<file path="config.mk">
export PLATFORM = asap7
export DESIGN_NAME = spi_xfer_sequencer_flat
export DESIGN_NICKNAME = d
export VERILOG_FILES = /design/src/rtl/spi_xfer_sequencer_if.sv /design/src/rtl/spi_xfer_sequencer.sv /design/src/flat_wrapper.sv
export SDC_FILE = /design/constraint.sdc
export NUM_CORES = 1
export LEC_CHECK = 0
export BUFFER_PORTS_ARGS = -buffer_cell BUFx2_ASAP7_75t_R
export CAP_MARGIN = 20
export CORE_MARGIN = 2
export CORE_UTILIZATION = 50
export CORNER = TC
export CTS_BUF_LIST = BUFx4_ASAP7_75t_R
export CTS_CLUSTER_DIAMETER = 8
export DETAILED_ROUTE_END_ITERATION = 7
export PLACE_DENSITY = 0.75
export SLEW_MARGIN = 40
export SYNTH_ARGS = -nofsm -noshare
export SYNTH_HDL_FRONTEND = slang
export SYNTH_SLANG_ARGS = --single-unit
</file>
<file path="constraint.sdc">
# times in ps, capacitances in fF
create_clock -name clk -period 397 [get_ports clk]
set_input_delay 79.4 -clock clk [delete_from_list [all_inputs] [get_ports clk]]
set_output_delay 79.4 -clock clk [all_outputs]
set_load 1 [all_outputs]
</file>
<file path="src/rtl/spi_xfer_sequencer_if.sv">
`default_nettype none
// ============================================================================
//  Module   : spi_xfer_sequencer_if
//  Purpose  : Bundles the bus-side TX/RX valid/ready streams, the SPI master
//             handshake and the status/error signals of spi_xfer_sequencer.
//  Modports : slave  - the sequencer itself (drives tx_ready, rx_*, spi_start,
//                      spi_wdata, busy, timeout_err, levels)
//             master - the surrounding environment (producer, consumer and
//                      SPI master core)
//  Params   : BIT_WIDTH / TX_DEPTH / RX_DEPTH must match the values given to
//             the sequencer instance that uses this interface.
//  Revision : 1.0 - initial release
// ============================================================================
interface spi_xfer_sequencer_if #(
   parameter int BIT_WIDTH = 16,
   parameter int TX_DEPTH  = 8,
   parameter int RX_DEPTH  = 8
);
   // bus-side TX stream
   logic [BIT_WIDTH-1:0]      tx_data;
   logic                      tx_valid;
   logic                      tx_ready;
   // bus-side RX stream
   logic [BIT_WIDTH-1:0]      rx_data;
   logic                      rx_valid;
   logic                      rx_ready;
   // SPI master handshake
   logic                      spi_start;
   logic [BIT_WIDTH-1:0]      spi_wdata;
   logic                      spi_done;
   logic [BIT_WIDTH-1:0]      spi_rdata;
   // status / error
   logic                      busy;
   logic                      timeout_err;
   logic                      err_clr;
   logic [$clog2(TX_DEPTH):0] tx_level;
   logic [$clog2(RX_DEPTH):0] rx_level;

   modport slave (
      input  tx_data, tx_valid, rx_ready, spi_done, spi_rdata, err_clr,
      output tx_ready, rx_data, rx_valid, spi_start, spi_wdata,
             busy, timeout_err, tx_level, rx_level
   );

   modport master (
      output tx_data, tx_valid, rx_ready, spi_done, spi_rdata, err_clr,
      input  tx_ready, rx_data, rx_valid, spi_start, spi_wdata,
             busy, timeout_err, tx_level, rx_level
   );
endinterface
`default_nettype wire

</file>
<file path="src/rtl/spi_xfer_sequencer.sv">
`default_nettype none
// ============================================================================
//  Module   : spi_xfer_sequencer
//  Purpose  : Buffers outgoing words in a TX FIFO, launches one SPI transfer
//             per word (start pulse held 2 cycles, wdata held stable), waits
//             for the master's done pulse and stores the received word in an
//             RX FIFO. A watchdog aborts transfers that never complete.
//  Ports    : clk   - clock
//             rst_n - asynchronous active-low reset
//             bus   - spi_xfer_sequencer_if.slave (TX/RX streams, SPI
//                     handshake, busy, timeout_err/err_clr, FIFO levels)
//  Revision : 1.0 - initial release
// ============================================================================
module spi_xfer_sequencer #(
   parameter int BIT_WIDTH  = 16,
   parameter int TX_DEPTH   = 8,
   parameter int RX_DEPTH   = 8,
   parameter int TIMEOUT    = 1024,
   parameter int GAP_CYCLES = 2
) (
   input wire                   clk,
   input wire                   rst_n,
   spi_xfer_sequencer_if.slave  bus
);

   localparam int c_TX_AW  = $clog2(TX_DEPTH);
   localparam int c_RX_AW  = $clog2(RX_DEPTH);
   localparam int c_TX_LW  = c_TX_AW + 1;
   localparam int c_RX_LW  = c_RX_AW + 1;
   localparam int c_WD_W   = $clog2(TIMEOUT);
   localparam int c_GAP_W  = $clog2(GAP_CYCLES + 1);

   localparam logic [c_TX_AW-1:0] c_TX_PTR_ONE = c_TX_AW'(1);
   localparam logic [c_RX_AW-1:0] c_RX_PTR_ONE = c_RX_AW'(1);
   localparam logic [c_TX_LW-1:0] c_TX_LVL_ONE = c_TX_LW'(1);
   localparam logic [c_RX_LW-1:0] c_RX_LVL_ONE = c_RX_LW'(1);
   localparam logic [c_TX_LW-1:0] c_TX_FULL    = c_TX_LW'(TX_DEPTH);
   localparam logic [c_RX_LW-1:0] c_RX_FULL    = c_RX_LW'(RX_DEPTH);
   localparam logic [c_WD_W-1:0]  c_WD_ONE     = c_WD_W'(1);
   localparam logic [c_WD_W-1:0]  c_WD_LAST    = c_WD_W'(TIMEOUT - 1);
   localparam logic [c_GAP_W-1:0] c_GAP_ONE    = c_GAP_W'(1);
   localparam logic [c_GAP_W-1:0] c_GAP_LAST   = c_GAP_W'(GAP_CYCLES - 1);

   typedef enum logic [2:0] {
      S_IDLE  = 3'd0,
      S_LOAD  = 3'd1,
      S_START = 3'd2,
      S_WAIT  = 3'd3,
      S_GAP   = 3'd4
   } state_t;

   state_t               r_state;
   logic                 r_spi_start;
   logic [BIT_WIDTH-1:0] r_spi_wdata;
   logic                 r_timeout_err;
   logic [1:0]           r_start_cnt;
   logic [c_WD_W-1:0]    r_wd_cnt;
   logic [c_GAP_W-1:0]   r_gap_cnt;

   // ------------------------------------------------------------------ TX FIFO
   logic [BIT_WIDTH-1:0] r_tx_mem [TX_DEPTH];
   logic [c_TX_AW-1:0]   r_tx_wr_ptr;
   logic [c_TX_AW-1:0]   r_tx_rd_ptr;
   logic [c_TX_LW-1:0]   r_tx_count;
   logic                 w_tx_ready;
   logic                 w_tx_push;
   logic                 w_tx_pop;

   assign w_tx_ready = (r_tx_count != c_TX_FULL);
   assign w_tx_push  = bus.tx_valid && w_tx_ready;
   // LOAD is only entered with a non-empty TX FIFO, so the pop is always legal.
   assign w_tx_pop   = (r_state == S_LOAD);

   always_ff @(posedge clk) begin
      if (w_tx_push) begin
         r_tx_mem[r_tx_wr_ptr] <= bus.tx_data;
      end
   end

   always_ff @(posedge clk or negedge rst_n) begin
      if (!rst_n) begin
         r_tx_wr_ptr <= '0;
         r_tx_rd_ptr <= '0;
         r_tx_count  <= '0;
      end else begin
         if (w_tx_push) r_tx_wr_ptr <= r_tx_wr_ptr + c_TX_PTR_ONE;
         if (w_tx_pop)  r_tx_rd_ptr <= r_tx_rd_ptr + c_TX_PTR_ONE;
         case ({w_tx_push, w_tx_pop})
            2'b10:   r_tx_count <= r_tx_count + c_TX_LVL_ONE;
            2'b01:   r_tx_count <= r_tx_count - c_TX_LVL_ONE;
            default: r_tx_count <= r_tx_count;
         endcase
      end
   end

   // ------------------------------------------------------------------ RX FIFO
   logic [BIT_WIDTH-1:0] r_rx_mem [RX_DEPTH];
   logic [c_RX_AW-1:0]   r_rx_wr_ptr;
   logic [c_RX_AW-1:0]   r_rx_rd_ptr;
   logic [c_RX_LW-1:0]   r_rx_count;
   logic                 w_rx_valid;
   logic                 w_rx_push;
   logic                 w_rx_pop;

   assign w_rx_valid = (r_rx_count != '0);
   // No full check needed: a slot was reserved in IDLE before launching.
   assign w_rx_push  = (r_state == S_WAIT) && bus.spi_done;
   assign w_rx_pop   = w_rx_valid && bus.rx_ready;

   always_ff @(posedge clk) begin
      if (w_rx_push) begin
         r_rx_mem[r_rx_wr_ptr] <= bus.spi_rdata;
      end
   end

   always_ff @(posedge clk or negedge rst_n) begin
      if (!rst_n) begin
         r_rx_wr_ptr <= '0;
         r_rx_rd_ptr <= '0;
         r_rx_count  <= '0;
      end else begin
         if (w_rx_push) r_rx_wr_ptr <= r_rx_wr_ptr + c_RX_PTR_ONE;
         if (w_rx_pop)  r_rx_rd_ptr <= r_rx_rd_ptr + c_RX_PTR_ONE;
         case ({w_rx_push, w_rx_pop})
            2'b10:   r_rx_count <= r_rx_count + c_RX_LVL_ONE;
            2'b01:   r_rx_count <= r_rx_count - c_RX_LVL_ONE;
            default: r_rx_count <= r_rx_count;
         endcase
      end
   end

   // ---------------------------------------------------------------------- FSM
   logic w_wd_expire;

   // done in the final watchdog cycle still counts as a completed transfer
   assign w_wd_expire = (r_state == S_WAIT) && !bus.spi_done && (r_wd_cnt == c_WD_LAST);

   always_ff @(posedge clk or negedge rst_n) begin
      if (!rst_n) begin
         r_state       <= S_IDLE;
         r_spi_start   <= 1'b0;
         r_spi_wdata   <= '0;
         r_timeout_err <= 1'b0;
         r_start_cnt   <= '0;
         r_wd_cnt      <= '0;
         r_gap_cnt     <= '0;
      end else begin
         case (r_state)
            S_IDLE: begin
               if ((r_tx_count != '0) && (r_rx_count < c_RX_FULL)) begin
                  r_state <= S_LOAD;
               end
            end
            S_LOAD: begin
               r_spi_wdata <= r_tx_mem[r_tx_rd_ptr];
               r_start_cnt <= '0;
               r_state     <= S_START;
            end
            // First START cycle leaves spi_start low so wdata has a full cycle
            // of setup; the next two cycles drive spi_start high.
            S_START: begin
               if (r_start_cnt == 2'd2) begin
                  r_spi_start <= 1'b0;
                  r_wd_cnt    <= '0;
                  r_state     <= S_WAIT;
               end else begin
                  r_spi_start <= 1'b1;
                  r_start_cnt <= r_start_cnt + 2'd1;
               end
            end
            S_WAIT: begin
               if (bus.spi_done || w_wd_expire) begin
                  r_gap_cnt <= '0;
                  r_state   <= S_GAP;
               end else begin
                  r_wd_cnt <= r_wd_cnt + c_WD_ONE;
               end
            end
            S_GAP: begin
               if (r_gap_cnt == c_GAP_LAST) begin
                  r_state <= S_IDLE;
               end else begin
                  r_gap_cnt <= r_gap_cnt + c_GAP_ONE;
               end
            end
            default: begin
               r_spi_start <= 1'b0;
               r_state     <= S_IDLE;
            end
         endcase

         // setting wins over a simultaneous clear request
         if (w_wd_expire) begin
            r_timeout_err <= 1'b1;
         end else if (bus.err_clr) begin
            r_timeout_err <= 1'b0;
         end
      end
   end

   // ------------------------------------------------------------------ outputs
   assign bus.tx_ready    = w_tx_ready;
   assign bus.tx_level    = r_tx_count;
   assign bus.rx_valid    = w_rx_valid;
   assign bus.rx_data     = w_rx_valid ? r_rx_mem[r_rx_rd_ptr] : '0;
   assign bus.rx_level    = r_rx_count;
   assign bus.spi_start   = r_spi_start;
   assign bus.spi_wdata   = r_spi_wdata;
   assign bus.busy        = (r_state != S_IDLE);
   assign bus.timeout_err = r_timeout_err;

endmodule
`default_nettype wire

</file>
<file path="src/flat_wrapper.sv">
// flat-port wrapper written by rule: the top's interface ports become plain ports
module spi_xfer_sequencer_flat 
#(
   parameter int BIT_WIDTH  = 16,
   parameter int TX_DEPTH   = 8,
   parameter int RX_DEPTH   = 8,
   parameter int TIMEOUT    = 1024,
   parameter int GAP_CYCLES = 2
)
  (clk, rst_n, bus_tx_data, bus_tx_valid, bus_rx_ready, bus_spi_done, bus_spi_rdata, bus_err_clr, bus_tx_ready, bus_rx_data, bus_rx_valid, bus_spi_start, bus_spi_wdata, bus_busy, bus_timeout_err, bus_tx_level, bus_rx_level);
  spi_xfer_sequencer_if #(.BIT_WIDTH(BIT_WIDTH), .TX_DEPTH(TX_DEPTH), .RX_DEPTH(RX_DEPTH)) bus_i ();
  input wire clk;
  input wire rst_n;
  input wire logic [$bits(bus_i.tx_data)-1:0] bus_tx_data;
  input wire logic [$bits(bus_i.tx_valid)-1:0] bus_tx_valid;
  input wire logic [$bits(bus_i.rx_ready)-1:0] bus_rx_ready;
  input wire logic [$bits(bus_i.spi_done)-1:0] bus_spi_done;
  input wire logic [$bits(bus_i.spi_rdata)-1:0] bus_spi_rdata;
  input wire logic [$bits(bus_i.err_clr)-1:0] bus_err_clr;
  output wire logic [$bits(bus_i.tx_ready)-1:0] bus_tx_ready;
  output wire logic [$bits(bus_i.rx_data)-1:0] bus_rx_data;
  output wire logic [$bits(bus_i.rx_valid)-1:0] bus_rx_valid;
  output wire logic [$bits(bus_i.spi_start)-1:0] bus_spi_start;
  output wire logic [$bits(bus_i.spi_wdata)-1:0] bus_spi_wdata;
  output wire logic [$bits(bus_i.busy)-1:0] bus_busy;
  output wire logic [$bits(bus_i.timeout_err)-1:0] bus_timeout_err;
  output wire logic [$bits(bus_i.tx_level)-1:0] bus_tx_level;
  output wire logic [$bits(bus_i.rx_level)-1:0] bus_rx_level;
  assign bus_i.tx_data = bus_tx_data;
  assign bus_i.tx_valid = bus_tx_valid;
  assign bus_i.rx_ready = bus_rx_ready;
  assign bus_i.spi_done = bus_spi_done;
  assign bus_i.spi_rdata = bus_spi_rdata;
  assign bus_i.err_clr = bus_err_clr;
  assign bus_tx_ready = bus_i.tx_ready;
  assign bus_rx_data = bus_i.rx_data;
  assign bus_rx_valid = bus_i.rx_valid;
  assign bus_spi_start = bus_i.spi_start;
  assign bus_spi_wdata = bus_i.spi_wdata;
  assign bus_busy = bus_i.busy;
  assign bus_timeout_err = bus_i.timeout_err;
  assign bus_tx_level = bus_i.tx_level;
  assign bus_rx_level = bus_i.rx_level;
  spi_xfer_sequencer #(.BIT_WIDTH(BIT_WIDTH), .TX_DEPTH(TX_DEPTH), .RX_DEPTH(RX_DEPTH), .TIMEOUT(TIMEOUT), .GAP_CYCLES(GAP_CYCLES)) u_core (.clk(clk), .rst_n(rst_n), .bus(bus_i));
endmodule
</file>
# Word-level counts from Yosys, hierarchy flattened
# Memories as Yosys holds them, arrays and structs flattened. A register that Yosys moved wholly into a read port is not among the register bits.
# Index checks and enable logic that the tools add are counted.
# classes
addsub	11
order_cmp	1
eq_ne	19
n_mux	24
reduce_logical	24
# op_table
op	n
10-bit two-way mux	2
10-bit case mux with 2 select lines	1
16-bit two-way mux	1
4-bit case mux with 2 select lines	2
3-bit case mux with 5 select lines	1
3-bit by 1-bit adder with 3-bit output, second input constant	4
3-bit two-way mux	4
2-bit nonzero test	6
10-bit by 1-bit adder with 10-bit output, second input constant	1
10-bit equality test, second input constant	1
4-bit by 1-bit adder with 4-bit output, second input constant	2
2-bit != test, second input constant	4
2-bit case mux with 2 select lines	2
4-bit nonzero test	2
4-bit by 1-bit subtractor with 4-bit output, second input constant	2
1-bit two-way mux	7
2-bit by 1-bit equality test with 1-bit output, second input constant	3
2-bit equality test, second input constant	3
3-bit by 2-bit equality test with 1-bit output, second input constant	2
1-bit logical AND	6
2-bit two-way mux	3
2-bit by 1-bit != test with 1-bit output, second input constant	3
3-bit AND reduction	2
2-bit by 1-bit adder with 2-bit output, second input constant	2
other kinds (12)	13
# word_totals
regBits	39
ramBits	256
input_bits	38
out_inout_bits	45
n_memories	2
# mem_list
memory	depth	width	read_ports	rd_clocked_by_memory_dff	write_ports	line	rtl
u_core.r_rx_mem	8	16	1	0	1	spi_xfer_sequencer.sv:97	logic [BIT_WIDTH-1:0] r_rx_mem [RX_DEPTH];
u_core.r_tx_mem	8	16	1	1	1	spi_xfer_sequencer.sv:61	logic [BIT_WIDTH-1:0] r_tx_mem [TX_DEPTH];

# Longest topological paths before layout
# Gate-level depths: netlist of run 1.
# depth
ltp_word	6
ltp_mapped	10

# Worst setup path before layout of run 1
# OpenSTA, ideal clock, no wires.
# synth_path
kind	reg2out
from	register u_core.r_rx_rd_ptr[0]
to	output bus_rx_data[15]
arrival_time_ps	240.6
t_required_ps	317.6
setup_slack_ps	77.0
stages_incl_launch_ff	8
path_buffers	3
cell_sequence	DFFASRHQNx1 > BUFx2 > BUFx2 > BUFx2 > NAND2x1 > OA211x2 > OR3x1 > AND3x1
# synth_between
elab_chain_len	2
# synth_rtl
item	line	rtl
start: declaration	spi_xfer_sequencer.sv:99	logic [c_RX_AW-1:0] r_rx_rd_ptr;
start signal: assignment	spi_xfer_sequencer.sv:123	if (w_rx_pop) r_rx_rd_ptr <= r_rx_rd_ptr + c_RX_PTR_ONE;
memory 8 x 16 bit	-	
16-bit two-way mux	spi_xfer_sequencer.sv:205	assign bus.rx_data = w_rx_valid ? r_rx_mem[r_rx_rd_ptr] : '0;
end: declaration	flat_wrapper.sv:21	output wire logic [$bits(bus_i.rx_data)-1:0] bus_rx_data;
# No other way between the ends.

# Worst setup path after layout of run 1
# layout_path
from	register u_core.r_rx_rd_ptr[0]
to	output bus_rx_data[11]
# Same word-level chain as after synthesis.

==> results of run 1 <==
-- placed cells by master (no fill, tap or decap), types with 3 or more instances in the layout --
cell type    instances
OAI21x1             12
AO21x2               3
OR3x1               72
BUFx2               86
AND3x1              44
TIEHIx1             55
OA21x2              80
DFFASRHQNx1         55
BUFx4               85
INVx2                5
XNOR2x2             15
AND4x1               6
AND4x2               6
NOR2x1             197
OA211x2            130
BUFx3               25
AND2x2               8
INVx1              183
AO21x1             228
OR4x1                7
NAND2x1            204
BUFx6f              13
DFFHQNx1           256
BUFx10               4
OR2x2                3
-- cell families (layout without fill, tap and decap cells) --
kind of cell / count (synthesis) / count (layout)
AO/OA/AOI/OAI: 460 / 460
buffers and inverters: 298 / 408
other: 1 / 55
XOR/XNOR: 16 / 16
adder cells (fa/ha/maj): 2 / 2
AND/OR/NAND/NOR: 553 / 553
flip-flops: 311 / 311
-- worst max-delay path, stage by stage, from the launching register on --
cell,delay (ps)
DFFASRHQNx1,60
BUFx6f,28
BUFx16f,28
NAND2x1,10
OA211x2,37
OR3x1,32
AND3x1,20
BUFx2,21
-- cell type report --
type / count / share of cell area
Multi-Input combinational cell: 1031 / 0.4258
Sequential cell: 311 / 0.4155
Timing Repair Buffer: 133 / 0.05455
Clock buffer: 85 / 0.03774
Inverter: 184 / 0.03508
Tap cell: 150 / 0.01903
Tie cell: 55 / 0.01047
Clock inverter: 6 / 0.001776
-- what timing repair did --
action,CTS,global route
cloned,5,0
setup buffers,2,0
gates resized for setup,20,2
setup endpoints to repair,16,16
hold buffers,2,2
hold endpoints to repair,1,23
pin swaps,0,0
-- metal layers --
metal  share of wire  routed length [µm]  vias up  GRT usage
M1                 -                   -     5617          -
M2              0.38                1590     7743     0.1856
M7                 0                   0        -          0
M5             0.027                 111        2    0.01709
M3              0.48                1994      735     0.1630
M4              0.11                 454      140    0.02747
M6                 0                   0        0          0
-- sequential cells by signal (all words and copies together), names as in the netlist --
register                flops
u_core.bus.rx_level         4
u_core.bus.spi_start        1
u_core.bus.spi_wdata       16
u_core.bus.timeout_err      1
u_core.bus.tx_level         4
u_core.r_gap_cnt            2
u_core.r_rx_mem           128
u_core.r_rx_rd_ptr          3
u_core.r_rx_wr_ptr          3
u_core.r_start_cnt          2
u_core.r_state              3
u_core.r_tx_mem           128
u_core.r_tx_rd_ptr          3
u_core.r_tx_wr_ptr          3
u_core.r_wd_cnt            10
-- per-stage QoR --
stage	utilization	std cells	setup slack (ps)	instance area, µm²
floorplan	-	1695	77.03	213.0
CTS	0.5529	1951	-28.07	229.1
finish	0.5546	1955	-27.50	229.8
global route	0.5546	1955	-38.53	229.8
detailed placement	0.5268	1851	48.95	218.3
global placement	0.5268	1851	50.06	218.3
-- path summary, 6_finish.rpt --
| path | startpoint | to | depth (start not counted) |
|---|---|---|---|
| setup / recovery | u_core.r_rx_rd_ptr[0] | bus_rx_data[11] | 7 |
| hold / removal | bus_spi_rdata[0] | u_core.r_rx_mem[6][0] | 2 |
| setup reg to reg | u_core.r_state[0] | u_core.bus.rx_level[2] | 8 |
| hold reg to reg | u_core.bus.timeout_err | u_core.bus.timeout_err | 1 |
| max in group asynchronous | rst_n | u_core.bus.spi_wdata[8] | 4 |
| min in group asynchronous | rst_n | u_core.bus.spi_start | 3 |
-- power groups by stage --
stage               combinational [mW]  clock, mW  sequential (mW)
global route                      2.32      0.755             2.08
detailed placement                2.15          0             2.09
floorplan                         1.90          0             2.03
finish                            2.21      0.714             2.05
CTS                               2.21      0.719             2.05
global placement                  2.12          0             2.08
==> out/metrics.csv, run 1 <==
metric,value,unit
Max Root-Sink Buffers,3,
ys flop type,DFFHQNx1,
total CTS buffers,54,
Ys Warns,1,
Vias per Instance,7.282,
Syn Area/Cell,0.1284,µm²
Tcrit/Tclk final,1.069,
IO buf count,82,
Area Overhead vs Synth,9.108,%
post-synthesis simple-gate area fraction,0.2324,
nets,1810,
RSZ-0062 raised after global routing,yes,
R2R Setup Slk,38,ps
endpoints failing setup,16,
clock power share,0.143,
Sw Share,0.3332,
GPL Wtd Cong,0.5463,
Fillers,2095,
maximum VDD drop,6.167,mV
final total power,4.979,mW
Setup TNS Final,-375.8,ps
Final min period,424.5,ps
share of cells above drive strength 1,0.2632,
H-tree Lvls,2,
worst-path fanout max,18,
Synth Cell Area,210.7,µm²
failing checks,setup timing,
number of routed nets with antenna violations,0,
setup ws final,-27.50,ps
clock latency on the worst-skew pair,102,ps
"Data required, critical path",318,ps
1st-iter DRT viols,334,
"CTS clk-pin slew, worst paths",19,ps
DR pass1 iterations,4,
Chip Width,24.53,µm
Min Hold Slack,8.879,ps
Rows,75,
sequential-to-total area share from yosys stat,0.4533,
crit path kind,flop to primary output,
Compound-Gate Fraction of Synth Area,0.2181,
final slew viol count,0,
ANT cells,0,
Tot GR Track Use,0.08081,
post-synth top area share,0.3544,
Worst Skew,9.195,ps
Pint,3.320,mW
Synth area leader,DFFHQNx1,
root buffer cell,BUFx4,
most common cell in the synthesized netlist,DFFHQNx1,
num ports,83,
Achievable Freq,2.356,GHz
CP Capture Type,primary output,
Sequential Power Share,0.412,
critical path arrival,345,ps
pin count of the biggest net entering global routing,56,
relative slew slack,0.5019,
Die Area,601.5,µm²
CP Launch Type,flop,
status,"complete, but fails checks",
CTS tree,built,
first-pass GRT wire length,6511,µm
#FFs+latches synth,311,
WL final,4151,µm
worst min-delay path class,input pin to flop,
starting density of the core,0.5083,
Commonest cells post-synth,"256 x DFFHQNx1, 228 x AO21x1, 204 x NAND2x1",
DP HPWL,2501,µm
Post-synth ARST share,0.1768,
drt drc,0,
xor/xnor share of the synthesized area,0.01218,
worst slew pin tran,159.4,ps
multi-input combinational cell area,97.88,µm²
Storage cell area,95.50,µm²
leakage,179.4,nW
post-synthesis cell type count,35,
Wirelength per Cell,2.123,µm
global route overflow,0,
die height,24.53,µm
post-synthesis cell count,1641,
max cap viols,0,
clk sinks,311,
vias in the first global route,12751,
power per cell area,21660,nW/µm²
Placeable Area,414.4,µm²
Comb power frac,0.444,
main area contributors after synthesis,"DFFHQNx1 35%, DFFASRHQNx1 9.9%, AO21x1 9.5%, NAND2x1 8.5%, NOR2x1 8.2%",
final hold vios,0,
sw power,1.659,mW
largest family of logic cells by synthesized area,simple AND/OR/NAND/NOR gates,
routed via count,14237,
synthesized-area fraction occupied by adder cells,0.001938,
No activity file was read; power rests on OpenSTA's default activity.
==> run 2: changes to the inputs <==
- CORE_UTILIZATION: 50 -> 40
- PLACE_DENSITY: 0.75 -> 0.66
- clock period: 397 -> 370 ps (I/O delays scaled with it)
==> run 2 against run 1 <==
The run still ends with setup timing unresolved. Power increased by 8.1%. Register-to-register slack improved by 10 ps. Routed wire length increased by 4.7%. Sequential cell count unchanged. Utilization decreased by 10 points. Die area increased by 21%. Non-clock buffer count increased by 33. Via count increased by 1.1%. First-iteration DRC count decreased by 8.7%. Clock skew increased by 0.84 ps. Global-route usage decreased by 1.1 points. Clock power increased by 7.8%. Critical endpoint is now bus_rx_data[9]. Largest cell class unchanged.
==> out/metrics.csv, run 2 (synthesized netlist as in run 1, its figures left out) <==
metric,value,unit
DR pass1 iterations,4,
"Data required, critical path",296,ps
Placeable Area,519.3,µm²
Storage cell area,95.50,µm²
num ports,83,
Rows,84,
maximum VDD drop,7.546,mV
crit path from,u_core.r_rx_rd_ptr[0],
max cap viols,0,
CP max stage delay,61,ps
Chip Width,26.95,µm
ANT cells,0,
CP Capture Type,primary output,
status,"complete, but fails checks",
IO buf count,82,
M2 usage,0.1638,
leakage,184.1,nW
worst slew pin tran,157.2,ps
M3 wire length,2088,µm
M2 wire length,1781,µm
Min Hold Slack,7.372,ps
first-pass GRT wire length,6761,µm
cell-by-cell trace of the critical path,BUFx3 > BUFx10 > NAND2x1 > OA211x2 > OR3x1 > AND3x1 > BUFx2,
Tcrit/Tclk final,1.135,
vias in the first global route,12942,
RSZ-0062 raised after global routing,yes,
FF-to-FF Start,u_core.bus.tx_level[2],
failing checks,setup timing,
"most common cell after layout, fill and taps aside",DFFHQNx1,
worst-path fanout max,17,
critical path arrival,346,ps
cell area after layout,233.6,µm²
number of routed nets with antenna violations,0,
Fillers,2539,
CP max stage cell,DFFASRHQNx1,
power per cell area,23040,nW/µm²
M4 usage,0.01840,
Wirelength per Cell,2.165,µm
routed via count,14399,
worst min-delay path class,input pin to async pin,
Max Root-Sink Buffers,3,
worst slack at placement,44.41,ps
Die Area,726.2,µm²
final slew viol count,0,
relative slew slack,0.5087,
drt drc,0,
WL final,4345,µm
Final Core Density,0.4498,
final total power,5.381,mW
WP buf/inv,3,
H-tree Lvls,2,
GPL Wtd Cong,0.5390,
clock latency on the worst-skew pair,105,ps
Final min period,419.9,ps
final hold vios,0,
share of cells above drive strength 1,0.2773,
DP HPWL,2587,µm
1st-iter DRT viols,305,
"commonest non-fill, non-tap cells in the layout","256 x DFFHQNx1, 228 x AO21x1, 203 x NAND2x1, 197 x NOR2x1, 184 x INVx1",
setup ws final,-49.87,ps
global route overflow,0,
crit path kind,flop to primary output,
Area Overhead vs Synth,10.87,%
total CTS buffers,55,
Vias per Instance,7.174,
die height,26.95,µm
endpoints failing setup,16,
CP Launch Type,flop,
nets,1844,
CTS tree,built,
Worst Skew,10.04,ps
Tot GR Track Use,0.07028,
"CTS clk-pin slew, worst paths",19,ps
pin count of the biggest net entering global routing,132,
M4 WL post-DR,338,µm
starting density of the core,0.4057,
CP top delay family,buffers and inverters,
GR Layer Usage M3,0.1417,
Achievable Freq,2.382,GHz
multi-input combinational cell area,97.95,µm²
Most Crowded Layer GR,M2,
clk sinks,311,
post-placement cell area,219.7,µm²
root buffer cell,BUFx4,
[run 2: final cells by class]
class,instances,share of cell area
clock inverter,8,0.002435
multi-input combinational,1031,0.4194
tie,55,0.01030
tap,168,0.02098
clock buffer,84,0.03671
sequential,311,0.4089
timing repair buffer,166,0.06686
inverter,184,0.03446
[run 2: path summary, 6_finish.rpt]
path | end | cells past startpoint | slack (ps)
worst max-delay path | bus_rx_data[9] | 7 | -50
min in group clk | u_core.r_tx_mem[1][7] | 2 | 8
worst min-delay path | u_core.bus.spi_wdata[13] | 2 | 7
worst max register to register | u_core.r_tx_mem[4][10] | 6 | 48
worst min register to register | u_core.bus.timeout_err | 1 | 58
max in group asynchronous | u_core.r_rx_wr_ptr[2] | 3 | 264
[run 2: power breakdown]
group,switching (mW),leakage (nW),internal (mW)
Sequential,0.364,67.0,1.83
Combinational,1.07,106,1.35
Clock,0.363,10.6,0.407
Total,1.79,184,3.59
[run 2: repair_timing]
item | 4_1_cts | 5_1_grt
hold endpoints to repair | 168 | 23
cloned | 4 | 0
pin swaps | 0 | 1
hold buffers | 29 | 5
setup endpoints to repair | 17 | 17
gates resized for setup | 20 | 6
setup buffers | 4 | 0
[run 2: per-stage QoR]
step	cells	setup TNS (ps)
after floorplan	1695	0
after global placement	1872	0
final	2007	-751.8
after global routing	2007	-1013
after detailed placement	1872	0
after CTS	2001	-797.8
[run 2: per-layer routing]
layer / vias to the layer above / part of all wire
M7: - / 0
M6: 0 / 0
M5: 0 / 0.031
M4: 134 / 0.078
M3: 652 / 0.48
M2: 7928 / 0.41
M1: 5685 / -
==> run 3: changes to the inputs <==
--- a/config.mk
+++ b/config.mk
@@ -9,3 +9,2 @@
 export CAP_MARGIN = 20
-export CORE_MARGIN = 2
 export CORE_UTILIZATION = 40
==> constraint.sdc (replaced) <==
# times in ps, capacitances in fF
create_clock -name clk -period 370 [get_ports clk]
set_input_delay 37 -clock clk [delete_from_list [all_inputs] [get_ports clk]]
set_output_delay 37 -clock clk [all_outputs]
set_load 1 [all_outputs]
==> run 3 against run 2 <==
The flow still finishes with violations (setup timing). First-iteration DRC count shrank 2.3%. Sequential power hardly changed. Clock power is 3.5% higher. Clock skew increased by 0.20 ps. Largest cell class unchanged. Global-route usage grew 1.5 points. Routed wire length increased by 0.87%. Largest power group unchanged.
==> out/metrics.csv, run 3 (synthesized netlist as in run 1, its figures left out) <==
metric,value,unit
status,"complete, but fails checks",
failing checks,setup timing,
Sw Share,0.3321,
vias in the first global route,13532,
Comb power frac,0.450,
leakage,191.0,nW
crit path from,u_core.r_rx_rd_ptr[0],
nets,1940,
die height,24.95,µm
hold path startpoint,bus_err_clr,
Tcrit/Tclk final,1.035,
endpoints failing setup,16,
share of cells above drive strength 1,0.3146,
final slew viol count,0,
DP HPWL,2483,µm
worst slew pin tran,172.3,ps
"Data required, critical path",333,ps
clock power share,0.146,
relative slew slack,0.4616,
max cap viols,0,
DR pass1 iterations,4,
number of routed nets with antenna violations,0,
total CTS buffers,55,
"commonest non-fill, non-tap cells in the layout","256 x DFFHQNx1, 228 x AO21x1, 215 x BUFx2, 203 x NAND2x1, 197 x NOR2x1",
Setup TNS Final,-159.8,ps
drt drc,0,
Worst Skew,10.24,ps
Tot GR Track Use,0.08502,
global route overflow,0,
critical path arrival,346,ps
routed via count,14844,
ANT cells,0,
FF-to-FF Start,u_core.r_state[1],
Final min period,382.8,ps
hold depth,6,
Vias per Instance,7.045,
Sequential Power Share,0.404,
Hold Path End,u_core.bus.timeout_err,
starting density of the core,0.4057,
R2R Setup Slk,26,ps
pin count of the biggest net entering global routing,132,
setup ws final,-12.81,ps
first-pass GRT wire length,6874,µm
Placeable Area,519.3,µm²
Max Root-Sink Buffers,3,
CP Launch Type,flop,
Reg2Reg Depth,7,
root buffer cell,BUFx4,
Area Overhead vs Synth,14.21,%
reg2reg end,u_core.r_rx_mem[4][14],
power per cell area,22640,nW/µm²
sw power,1.809,mW
1st-iter DRT viols,298,
Rows,84,
crit path kind,flop to primary output,
"most common cell after layout, fill and taps aside",DFFHQNx1,
clock latency on the worst-skew pair,104,ps
"CTS clk-pin slew, worst paths",18,ps
num ports,83,
CP Capture Type,primary output,
Achievable Freq,2.612,GHz
final hold vios,0,
CTS tree,built,
worst-path fanout max,17,
RSZ-0062 raised after global routing,yes,
GPL Wtd Cong,0.5312,
Pint,3.638,mW
Wirelength per Cell,2.080,µm
IO buf count,82,
Die Area,622.4,µm²
H-tree Lvls,2,
Final Core Density,0.4633,
Chip Width,24.95,µm
clk sinks,311,
WL final,4383,µm
maximum VDD drop,8.496,mV
worst min-delay path class,input pin to flop,
[run 3: changes by cell type in the layout (fill, tap and decap cells not counted)]
cell and delta:
BUFx24 -1, AND3x1 +1, INVx1 -1, BUFx6f +4, BUFx5 +1, BUFx10 -2
INVx4 -1, BUFx2 +102, AND3x2 -1, BUFx16f -1, BUFx12f +1, BUFx4 +6
BUFx3 -9, BUFx4f +1
[run 3: worst max path at each step]
stage | endpoint
floorplan | u_core.r_wd_cnt[0]
global placement | u_core.bus.rx_level[2]
detailed placement | u_core.bus.rx_level[2]
CTS | bus_rx_data[12]
global route | bus_rx_data[12]
finish | bus_rx_data[12]
[run 3: power groups by stage]
stage / logic, mW / clock network, mW / registers, mW
detailed placement: 2.31 / 0 / 2.23
finish: 2.45 / 0.797 / 2.20
global placement: 2.29 / 0 / 2.23
global route: 2.58 / 0.846 / 2.23
CTS: 2.45 / 0.807 / 2.20
floorplan: 2.04 / 0 / 2.18
[run 3: per-stage QoR]
step	total power [mW]	std cells	cell area [µm²]	setup slack [ps]	hold WS, ps
6_report	5.447	2107	240.6	-12.81	7.155
5_1_grt	5.651	2107	240.6	-28.62	0.6383
4_1_cts	5.454	2103	240.2	-14.08	0.07945
3_5_place_dp	4.546	1867	219.4	36.35	51.34
3_3_place_gp	4.523	1867	219.4	38.90	52.12
2_1_floorplan	4.222	1695	213.0	69.00	15.84
[run 3: layout make-up]
cell class	count	area, µm²
clock buffers	90	9.185
flip-flops and latches	311	95.50
multi-input cells	1031	97.93
well taps	168	4.899
inverters	184	8.063
fillers	2635	278.7
tie cells	55	2.406
clock inverters	6	0.4228
repair buffers	262	22.18
[run 3: what timing repair did]
action                                 in CTS  in global routing
setup buffers                               1                  0
gates cloned                                3                  1
setup endpoints to repair                  16                 16
hold buffers                              136                  3
endpoints found under the hold margin     290                 22
resized for setup                          29                  2
[run 3: critical path, cell delays in order (launching register included)]
cell and delay [ps]:
DFFASRHQNx1 60, BUFx6f 28, BUFx16f 28, NAND2x1 10, OA211x2 37, OR3x1 30
AND3x1 22, BUFx3 21
[run 3: layer usage]
layer	routed length [µm]	global-route usage	up-vias
M4	358	0.01990	145
M1	-	-	5881
M5	138	0.02147	2
M7	0	0	-
M2	1724	0.1946	8129
M6	0	0	0
M3	2162	0.1771	687
